**src/rtl/opc5_uart.sv**
```systemverilog
// OPC5 memory-mapped UART: 4-word register window (DATA, STATUS, BAUD, reserved),
// 4-entry transmit FIFO, single-byte receive holding register, 8N1 framing.
//
// Bus protocol: a cycle is a read when sel & rnw, a write when sel & !rnw.
// Reads return data combinationally in the same cycle. Any side effect of a
// cycle (DATA pop, FIFO push, register load) lands on the rising edge that
// ends that cycle. There is no back-pressure: a DATA write while the FIFO is
// full is silently dropped.
module opc5_uart #(
    parameter logic [15:0] BASE_ADDR = 16'hFE00,
    parameter logic [15:0] DIV_RESET = 16'd433
) (
    input  logic        clk,
    input  logic        reset_b,
    input  logic [15:0] address,
    input  logic        rnw,
    input  logic [15:0] din,
    output logic [15:0] dout,
    output logic        data_oe,
    output logic        txd,
    input  logic        rxd
);

    localparam logic [1:0] OFF_DATA   = 2'd0;
    localparam logic [1:0] OFF_STATUS = 2'd1;
    localparam logic [1:0] OFF_BAUD   = 2'd2;

    typedef enum logic [1:0] {
        S_IDLE  = 2'd0,
        S_START = 2'd1,
        S_DATA  = 2'd2,
        S_STOP  = 2'd3
    } uart_state_t;

    // ------------------------------------------------------------------
    // Bus decode
    // ------------------------------------------------------------------
    logic       sel;
    logic [1:0] offset;
    logic       rx_pop;
    logic       tx_push;
    logic       baud_wr;
    logic       status_wr;

    logic [15:0] baud;
    logic [7:0]  rx_byte;
    logic        rx_valid;
    logic        overrun;
    logic        frame_err;
    logic        tx_idle;
    logic        tx_full;
    logic [15:0] rd_data;

    assign sel       = (address[15:2] == BASE_ADDR[15:2]);
    assign offset    = address[1:0];
    assign data_oe   = sel & rnw;
    assign rx_pop    = sel & rnw & (offset == OFF_DATA);
    assign tx_push   = sel & ~rnw & (offset == OFF_DATA) & ~tx_full;
    assign baud_wr   = sel & ~rnw & (offset == OFF_BAUD);
    assign status_wr = sel & ~rnw & (offset == OFF_STATUS);

    // Read mux; reserved offset and unselected cycles return zero
    always_comb begin
        rd_data = 16'h0000;
        case (offset)
            OFF_DATA:   rd_data = {8'h00, rx_byte};
            OFF_STATUS: rd_data = {11'h000, frame_err, overrun, rx_valid, tx_idle, tx_full};
            OFF_BAUD:   rd_data = baud;
            default:    rd_data = 16'h0000;
        endcase
        dout = data_oe ? rd_data : 16'h0000;
    end

    // Baud divisor register; counters pick up a new value only at their next reload
    always_ff @(posedge clk) begin
        if (!reset_b) begin
            baud <= DIV_RESET;
        end else if (baud_wr) begin
            baud <= din;
        end
    end

    // ------------------------------------------------------------------
    // Transmit FIFO
    // ------------------------------------------------------------------
    logic [7:0]  fifo_mem [4];
    logic [1:0]  wr_ptr;
    logic [1:0]  rd_ptr;
    logic [2:0]  fifo_count;
    logic        fifo_empty;
    logic        tx_load;

    uart_state_t tx_state;
    logic [15:0] tx_cnt;
    logic [7:0]  tx_shift;
    logic [2:0]  tx_idx;

    assign fifo_empty = (fifo_count == 3'd0);
    assign tx_full    = (fifo_count == 3'd4);
    assign tx_idle    = fifo_empty & (tx_state == S_IDLE);
    // The shifter takes the FIFO head from IDLE, or straight out of STOP for back-to-back frames
    assign tx_load    = ~fifo_empty & ((tx_state == S_IDLE) |
                                       ((tx_state == S_STOP) & (tx_cnt == 16'd0)));

    // FIFO storage write port
    always_ff @(posedge clk) begin
        if (tx_push) begin
            fifo_mem[wr_ptr] <= din[7:0];
        end
    end

    // FIFO pointers and occupancy; push and pop in one cycle leave the count unchanged
    always_ff @(posedge clk) begin
        if (!reset_b) begin
            wr_ptr     <= 2'd0;
            rd_ptr     <= 2'd0;
            fifo_count <= 3'd0;
        end else begin
            if (tx_push) wr_ptr <= wr_ptr + 2'd1;
            if (tx_load) rd_ptr <= rd_ptr + 2'd1;
            case ({tx_push, tx_load})
                2'b10:   fifo_count <= fifo_count + 3'd1;
                2'b01:   fifo_count <= fifo_count - 3'd1;
                default: fifo_count <= fifo_count;
            endcase
        end
    end

    // Transmit FSM: each non-idle state holds txd for baud+1 clocks
    always_ff @(posedge clk) begin
        if (!reset_b) begin
            tx_state <= S_IDLE;
            tx_cnt   <= 16'd0;
            tx_shift <= 8'h00;
            tx_idx   <= 3'd0;
            txd      <= 1'b1;
        end else begin
            case (tx_state)
                S_IDLE: begin
                    txd <= 1'b1;
                    if (tx_load) begin
                        tx_shift <= fifo_mem[rd_ptr];
                        tx_cnt   <= baud;
                        txd      <= 1'b0;
                        tx_state <= S_START;
                    end
                end
                S_START: begin
                    if (tx_cnt != 16'd0) begin
                        tx_cnt <= tx_cnt - 16'd1;
                    end else begin
                        txd      <= tx_shift[0];
                        tx_shift <= {1'b0, tx_shift[7:1]};
                        tx_idx   <= 3'd0;
                        tx_cnt   <= baud;
                        tx_state <= S_DATA;
                    end
                end
                S_DATA: begin
                    if (tx_cnt != 16'd0) begin
                        tx_cnt <= tx_cnt - 16'd1;
                    end else begin
                        tx_cnt <= baud;
                        if (tx_idx == 3'd7) begin
                            txd      <= 1'b1;
                            tx_state <= S_STOP;
                        end else begin
                            txd      <= tx_shift[0];
                            tx_shift <= {1'b0, tx_shift[7:1]};
                            tx_idx   <= tx_idx + 3'd1;
                        end
                    end
                end
                S_STOP: begin
                    if (tx_cnt != 16'd0) begin
                        tx_cnt <= tx_cnt - 16'd1;
                    end else if (tx_load) begin
                        tx_shift <= fifo_mem[rd_ptr];
                        tx_cnt   <= baud;
                        txd      <= 1'b0;
                        tx_state <= S_START;
                    end else begin
                        tx_state <= S_IDLE;
                    end
                end
                default: begin
                    tx_state <= S_IDLE;
                    txd      <= 1'b1;
                end
            endcase
        end
    end

    // ------------------------------------------------------------------
    // Receiver
    // ------------------------------------------------------------------
    logic [1:0]  rx_sync;
    logic        rx_s;
    logic        rx_prev;
    logic [15:0] rx_half;
    logic [15:0] rx_half_m1;

    uart_state_t rx_state;
    logic [15:0] rx_cnt;
    logic [7:0]  rx_shift;
    logic [2:0]  rx_idx;

    assign rx_s       = rx_sync[1];
    // (baud+1)/2 without a 17-bit intermediate
    assign rx_half    = (baud >> 1) + {15'd0, baud[0]};
    // Countdown that lands the START sample rx_half clocks after the edge (minimum one)
    assign rx_half_m1 = (rx_half == 16'd0) ? 16'd0 : rx_half - 16'd1;

    // Two-flop synchroniser plus one history flop for falling-edge detection
    always_ff @(posedge clk) begin
        if (!reset_b) begin
            rx_sync <= 2'b11;
            rx_prev <= 1'b1;
        end else begin
            rx_sync <= {rx_sync[0], rxd};
            rx_prev <= rx_sync[1];
        end
    end

    // Receive FSM and status flags; a completing frame takes priority over a same-cycle pop
    always_ff @(posedge clk) begin
        if (!reset_b) begin
            rx_state  <= S_IDLE;
            rx_cnt    <= 16'd0;
            rx_shift  <= 8'h00;
            rx_idx    <= 3'd0;
            rx_byte   <= 8'h00;
            rx_valid  <= 1'b0;
            overrun   <= 1'b0;
            frame_err <= 1'b0;
        end else begin
            if (rx_pop) rx_valid <= 1'b0;
            if (status_wr && din[3]) overrun <= 1'b0;
            if (status_wr && din[4]) frame_err <= 1'b0;

            case (rx_state)
                S_IDLE: begin
                    if (rx_prev && !rx_s) begin
                        rx_cnt   <= rx_half_m1;
                        rx_state <= S_START;
                    end
                end
                S_START: begin
                    if (rx_cnt != 16'd0) begin
                        rx_cnt <= rx_cnt - 16'd1;
                    end else if (rx_s) begin
                        rx_state <= S_IDLE;
                    end else begin
                        rx_cnt   <= baud;
                        rx_idx   <= 3'd0;
                        rx_state <= S_DATA;
                    end
                end
                S_DATA: begin
                    if (rx_cnt != 16'd0) begin
                        rx_cnt <= rx_cnt - 16'd1;
                    end else begin
                        rx_shift <= {rx_s, rx_shift[7:1]};
                        rx_cnt   <= baud;
                        if (rx_idx == 3'd7) begin
                            rx_state <= S_STOP;
                        end else begin
                            rx_idx <= rx_idx + 3'd1;
                        end
                    end
                end
                S_STOP: begin
                    if (rx_cnt != 16'd0) begin
                        rx_cnt <= rx_cnt - 16'd1;
                    end else begin
                        rx_state <= S_IDLE;
                        if (rx_s) begin
                            if (rx_valid && !rx_pop) begin
                                overrun <= 1'b1;
                            end else begin
                                rx_byte  <= rx_shift;
                                rx_valid <= 1'b1;
                            end
                        end else begin
                            frame_err <= 1'b1;
                        end
                    end
                end
                default: rx_state <= S_IDLE;
            endcase
        end
    end

endmodule

```
**config.mk**
```make
export PLATFORM = ihp-sg13g2
export DESIGN_NAME = opc5_uart
export DESIGN_NICKNAME = d
export VERILOG_FILES = /design/src/rtl/opc5_uart.sv
export SDC_FILE = /design/constraint.sdc
export NUM_CORES = 1
export LEC_CHECK = 0
export ABC_AREA = 1
export BUFFER_PORTS_ARGS = -buffer_cell sg13g2_buf_4
export CORE_UTILIZATION = 25
export DETAILED_ROUTE_END_ITERATION = 8
export GPL_TIMING_DRIVEN = 0
export REMOVE_ABC_BUFFERS = 1
export SKIP_CTS_REPAIR_TIMING = 1
export SYNTH_ARGS = -nofsm -noshare
export SYNTH_HDL_FRONTEND = slang
export SYNTH_SLANG_ARGS = --single-unit
```
**constraint.sdc**
```tcl
create_clock -name clk -period 2.4 [get_ports clk]
set_input_delay 0.48 -clock clk [delete_from_list [all_inputs] [get_ports clk]]
set_output_delay 0.48 -clock clk [all_outputs]
set_load 0.005 [all_outputs]
```
Word-level counts from Yosys, hierarchy flattened --
Memory sizes are Yosys's and may differ from the RTL's. A register that Yosys moved wholly into a read port is not among the register bits. Index checks and enable logic that the tools add are counted.
Cells by class: add/sub/neg operators 10, $mul 0, divide/modulo/power cells 0, magnitude comparators 0, equality and inequality tests 30, shift operators 0, muxes and demuxes 68, bitwise operators 16, reduce and logical (&&, ||, !) cells 27
Operator list (number):
- $mux W16 | 10
- $pmux W16 S3 | 2
- $pmux W16 S4 | 1
- $sub A16 B1 Y16 const B | 3
- $mux W8 | 5
- $logic_not A16 Y1 | 2
- $pmux W8 S4 | 1
- $reduce_bool A16 Y1 | 2
- $ne A2 B2 Y1 const B | 15
- $mux W2 | 13
- $mux W1 | 23
- $mux W3 | 7
- $pmux W3 S2 | 3
- $add A15 B1 Y16 | 1
- $pmux W2 S4 | 2
- $reduce_and A4 Y1 | 4
- $reduce_and A5 Y1 | 3
- $eq A14 B14 Y1 const B | 1
- $eq A2 B2 Y1 const B | 6
- $and A1 B1 Y1 | 10
- $add A3 B1 Y3 const B | 3
- $eq A3 B3 Y1 const B | 3
- $eq A2 B1 Y1 const B | 4
- $logic_not A2 Y1 | 3
- other kinds (13) | 24
Word-level totals: flip-flop bits (word level) 96, bits in latches 0, memory bits (writable) 32, bits in read-only memories 0, bits of input ports 36, output and inout bits 18, logic and storage cells 171, memories kept 1
Memory list:
- fifo_mem | words 4, width 8, read ports 1, clocked after memory_dff 1, wr ports 1, RTL line 86 | logic [7:0] fifo_mem [4];

Longest topological paths before layout --
depth after elaboration 9, gate-level depth with buffers 20, depth with buffers taken out 18

Worst setup path after synthesis --
Ideal clock, no wire load.
kind reg2reg, start register tx_cnt[0], end register tx_shift[6], library setup time 0.120 ns, arrival time 1.911 ns, required time 2.280 ns, setup slack 0.369 ns, stages on the path, launching flop included 18, path buffers 2, clock period less this slack 2.031 ns, path through dfrbpq_1 nor2_2 nand3_1 nor3_2 nand3_1 nor3_2 nand3_1 nor3_2 nand3_1 buf_4 nand2_2 nand3_1 inv_4 nor2_2 buf_8 nor2_2 a21oi_2 nor2_2
On the way: cells in the longest elaborated chain, start to end 7, elaborated cells between the ends (all ways) 12, those cells by class eq/ne: 3; mux: 3; bitwise: 3; reduce/logical: 3
RTL lines:
- start: declaration | RTL line 94 | logic [15:0] tx_cnt;
- start signal: assignment | RTL line 143 | tx_cnt <= baud;
- start signal: assignment | RTL line 150 | tx_cnt <= tx_cnt - 16'd1;
- start signal: assignment | RTL line 155 | tx_cnt <= baud;
- $logic_not A16 Y1 | RTL line 103 | ((tx_state == S_STOP) & (tx_cnt == 16'd0)));
- $and A1 B1 Y1 | RTL line 103
- $or A1 B1 Y1 | RTL line 102 | assign tx_load = ~fifo_empty & ((tx_state == S_IDLE) |
- $and A1 B1 Y1 | RTL line 102
- $mux W8 (2 in a row)
- $pmux W8 S4
- end signal: assignment | RTL line 142 | tx_shift <= fifo_mem[rd_ptr];
- end signal: assignment | RTL line 153 | tx_shift <= {1'b0, tx_shift[7:1]};
- end signal: assignment | RTL line 169 | tx_shift <= {1'b0, tx_shift[7:1]};
- end: declaration | RTL line 95 | logic [7:0] tx_shift;
Parallel ways exist; a longest one is shown, timed or not. The select of a mux whose other input is x is not followed. A chain may end at the register's enable or synchronous reset.

Final worst setup path --
start register tx_cnt[1], end register tx_shift[5]
Same word-level chain as after synthesis.

==> tab_implementation.tex <==
\begin{tabular}{lr}
\hline
Metric & Value \\
\hline
\multicolumn{2}{l}{\textbf{Clock tree}} \\
Number of sinks on the clock net & 130 \\
Cts bufs inserted & 49 \\
Clock-pin slew reported for the worst setup and hold paths after clock tree synthesis & 20 ps \\
Clock latency at the later pin of the worst-skew pair & 370 ps \\
Deepest level of the CTS H-tree & 5 \\
Clock tree from TritonCTS & built \\
Worst-case clock buffer depth & 3 \\
CTS Root Cell & buf\_8 \\
\multicolumn{2}{l}{\textbf{STA}} \\
Total of endpoints with negative setup slack in the final report & 0 \\
Fin Clk Skew & 13.2 ps \\
Remaining max-slew budget at the tightest pin & 86.2\% \\
RSZ-0062 raised after global routing & true \\
Fraction of the cycle the final worst path needs & 97.9\% \\
Post-layout minimum cycle time & 2350 ps \\
Final hold violations & 0 \\
Number of pins with negative max-slew slack in the final report & 0 \\
Transition time at the pin with the least slew margin & 347 ps \\
Number of max-fanout violations in the final report & 1 \\
Max frequency & 426 MHz \\
\multicolumn{2}{l}{\textbf{Pwr}} \\
Power after layout & 8.31 mW \\
Worst IR drop on VDD & 13600 uV \\
Total power per unit cell area & 468 nW/um\^{}2 \\
Leak & 2350 nW \\
\multicolumn{2}{l}{\textbf{Routing}} \\
Number of antenna-violating nets in the routed design & 0 \\
Detail-routed via count per cell & 5.62 \\
Number of detailed-route iterations in the first pass & 4 \\
Number of remaining DRC errors & 0 \\
Wire length after detailed routing & 29500 um \\
Via count & 7213 \\
Wire length per cell & 23.0 um \\
Number of DRC violations after detailed-routing iteration 0 & 320 \\
\multicolumn{2}{l}{\textbf{Status}} \\
Status & complete, but fails checks \\
Violations in the final reports & max-fanout violations \\
\multicolumn{2}{l}{\textbf{Synth}} \\
Post-Synthesis Cell Area & 13600 sq um \\
Post-Syn Area per Cell & 13.9 sq um \\
Complex-gate fraction of the synthesized area & 18.9\% \\
Most used flip-flop cell after synthesis & dfrbpq\_1 \\
Multiplexer share of the synthesized area & 0.133\% \\
Sequential cell area fraction in the yosys report & 46.7\% \\
Post-synthesis xor/xnor area fraction & 3.83\% \\
Syn Inst Count & 982 \\
Library cells used by synthesis & 33 \\
Dominant combinational cell family by area after synthesis & simple AND/OR/NAND/NOR gates \\
Warnings, synthesis & 1 \\
Basic-gate share of the synthesized area counting and, or, nand and nor cells & 21.5\% \\
Number of synthesized register bits & 130 \\
\multicolumn{2}{l}{\textbf{Floorplan}} \\
Initial standard-cell utilization of the core & 25.4\% \\
Die outline height & 269 um \\
Row count & 61 \\
Well tap count & 0 \\
Die width & 269 um \\
Area of the core region & 53800 sq um \\
Count of pins on the block boundary & 54 \\
Die area & 72100 sq um \\
\multicolumn{2}{l}{\textbf{Layout}} \\
FILL cells & 3521 \\
Final non-filler cell area & 17800 sq um \\
Fraction of layout cells with a size suffix above 1 & 15.9\% \\
Most used cells in the layout excluding fill and tap cells & tiehi, o21ai\_1, nand2\_1 \\
Final antenna diode count & 0 \\
Commonest non-fill, non-tap cell in the layout & tiehi \\
Growth of design area from synthesis to finish & 30.2\% \\
Layout net count & 1319 \\
\multicolumn{2}{l}{\textbf{Job}} \\
Number of max-capacitance violations reported & 0 \\
\multicolumn{2}{l}{\textbf{Worst setup path}} \\
Max Fanout on Critical Path & 8 \\
Slowest library cell on the worst path & dfrbpq\_2 \\
Critical Path End Type & register \\
Crit Path Category & register to register \\
Kind of start point of the critical path & register \\
R2R depth & 20 \\
CP top delay family & simple AND/OR/NAND/NOR gates \\
Most used cell along the critical path & nand3\_1 \\
CP bufs+invs & 6 \\
Cell breakdown of the critical path & nor2\_2 > nand3\_1 > nor3\_2 > nand3\_1 > nor3\_2 > nand3\_1 > nor3\_2 > nand3\_1 > buf\_4 > nand2\_2 > buf\_8 > nand3\_1 > buf\_4 > inv\_8 > nor2\_2 > buf\_8 > buf\_16 > nor2\_2 > a21oi\_2 > nor2\_1 \\
Slowest cell delay on critical path & 190 ps \\
Cell count along the critical path & 20 \\
Required time reported for the critical path endpoint & 2650 ps \\
Arrival time of data at the critical path endpoint & 2600 ps \\
\multicolumn{2}{l}{\textbf{Global route}} \\
Initial antenna violation count & 0 \\
Via count of the first global-routing pass & 6808 \\
Largest net degree at the start of global routing & 17 \\
Congestion Overflow GR & 0 \\
Overall Global Routing Usage & 5.22\% \\
Global-route wire length before repair & 44500 um \\
\multicolumn{2}{l}{\textbf{Hold path}} \\
Worst min-delay path category & register to register \\
Instance count along the most critical hold path & 1 \\
\multicolumn{2}{l}{\textbf{Placement}} \\
Total of buffers placed on input and output ports & 53 \\
Placed cell areas & 15300 sq um \\
Routability Congestion & 0.441 \\
Estimated wirelength of the detail-placed design & 22200 um \\
\hline
\end{tabular}
final timing paths:
path                 endpoint  slack (ps)       start
hold / removal     rx_sync[1]         270  rx_sync[0]
hold reg to reg    rx_sync[1]         270  rx_sync[0]
setup / recovery  tx_shift[5]          50   tx_cnt[1]
setup reg to reg  tx_shift[5]          50   tx_cnt[1]
worst register-to-register path: stages, from the launching register on:
cell,delay (ps)
dfrbpq_2,190
nor2_2,90
nand3_1,160
nor3_2,150
nand3_1,190
nor3_2,150
nand3_1,180
nor3_2,180
nand3_1,130
buf_4,120
nand2_2,50
buf_8,90
nand3_1,80
buf_4,110
inv_8,30
nor2_2,40
buf_8,90
buf_16,80
nor2_2,50
a21oi_2,30
nor2_1,50
state kept, by name, indices dropped and copies added (netlist names), 8 cells and up, named ones only:
| signal | flops |
|---|---|
| tx_cnt | 16 |
| fifo_mem | 32 |
| rx_cnt | 16 |
| rx_byte | 8 |
| rx_shift | 8 |
| baud | 16 |
| tx_shift | 8 |
power by group:
part	switching, mW	total, mW	internal [mW]
registers	0.109	3.32	3.21
clock network	0.808	2.78	1.97
logic	1.25	2.20	0.954
layout make-up:
class | count | area, sq um | share of cell area [%]
Inverter | 116 | 657 | 3.70
Clock inverter | 2 | 10.9 | 0.0613
Clock buffer | 49 | 1500 | 8.47
Multi-Input combinational cell | 672 | 6250 | 35.2
Tie cell | 130 | 943 | 5.31
Timing Repair Buffer | 184 | 2010 | 11.3
Sequential cell | 130 | 6380 | 35.9
metal layers:
layer   global-route usage (%)  routed length (um)  share of wire [%]  vias up
Metal4                  0.0952                1080                3.7        0
Metal1                       -                   -                  -     3804
Metal3                    7.24               11200                 38      181
Metal2                    14.3               17200                 58     3228
Metal5                       0                   0                  0        -
Yosys cell counts (all sizes together), types with 2 or more instances:
library cell	n	area share, %
nand2	133	7.1
dfrbpq	130	47
o21ai	125	8.3
nor2	123	6.7
inv	116	4.7
a21oi	114	7.7
buf	62	4.0
nor3	41	3.1
nand3	31	2.1
xnor2	24	2.6
a22oi	20	1.6
xor2	12	1.3
nand4	10	0.80
nor2b	10	0.69
nand2b	9	0.60
a21o	7	0.65
a221oi	6	0.64
and2	3	0.20
nor4	2	0.16
logic make-up (layout without fill, tap and decap cells):
kind of cell,after synthesis,count (layout)
and+or+nand+nor,363,363
AOI/OAI and AO/OA,272,272
buffers and inverters,179,351
DFF,130,130
xor gates and xnor gates,36,36
other,1,130
muxes,1,1
stage by stage:
stage               hold WS (ps)  util, %  TNS [ps]  setup slack, ps  instances
detailed placement           261     28.4    -17310             -658       1169
finish                       266     33.0         0             50.0       1283
global placement             255     27.5    -46420             -891       1101
floorplan                    252        -     -1030            -80.6       1048
CTS                          253     31.2    -17530             -658       1220
global route                 254     33.0     -3290             -120       1283
No activity file was read; power rests on OpenSTA's default activity.
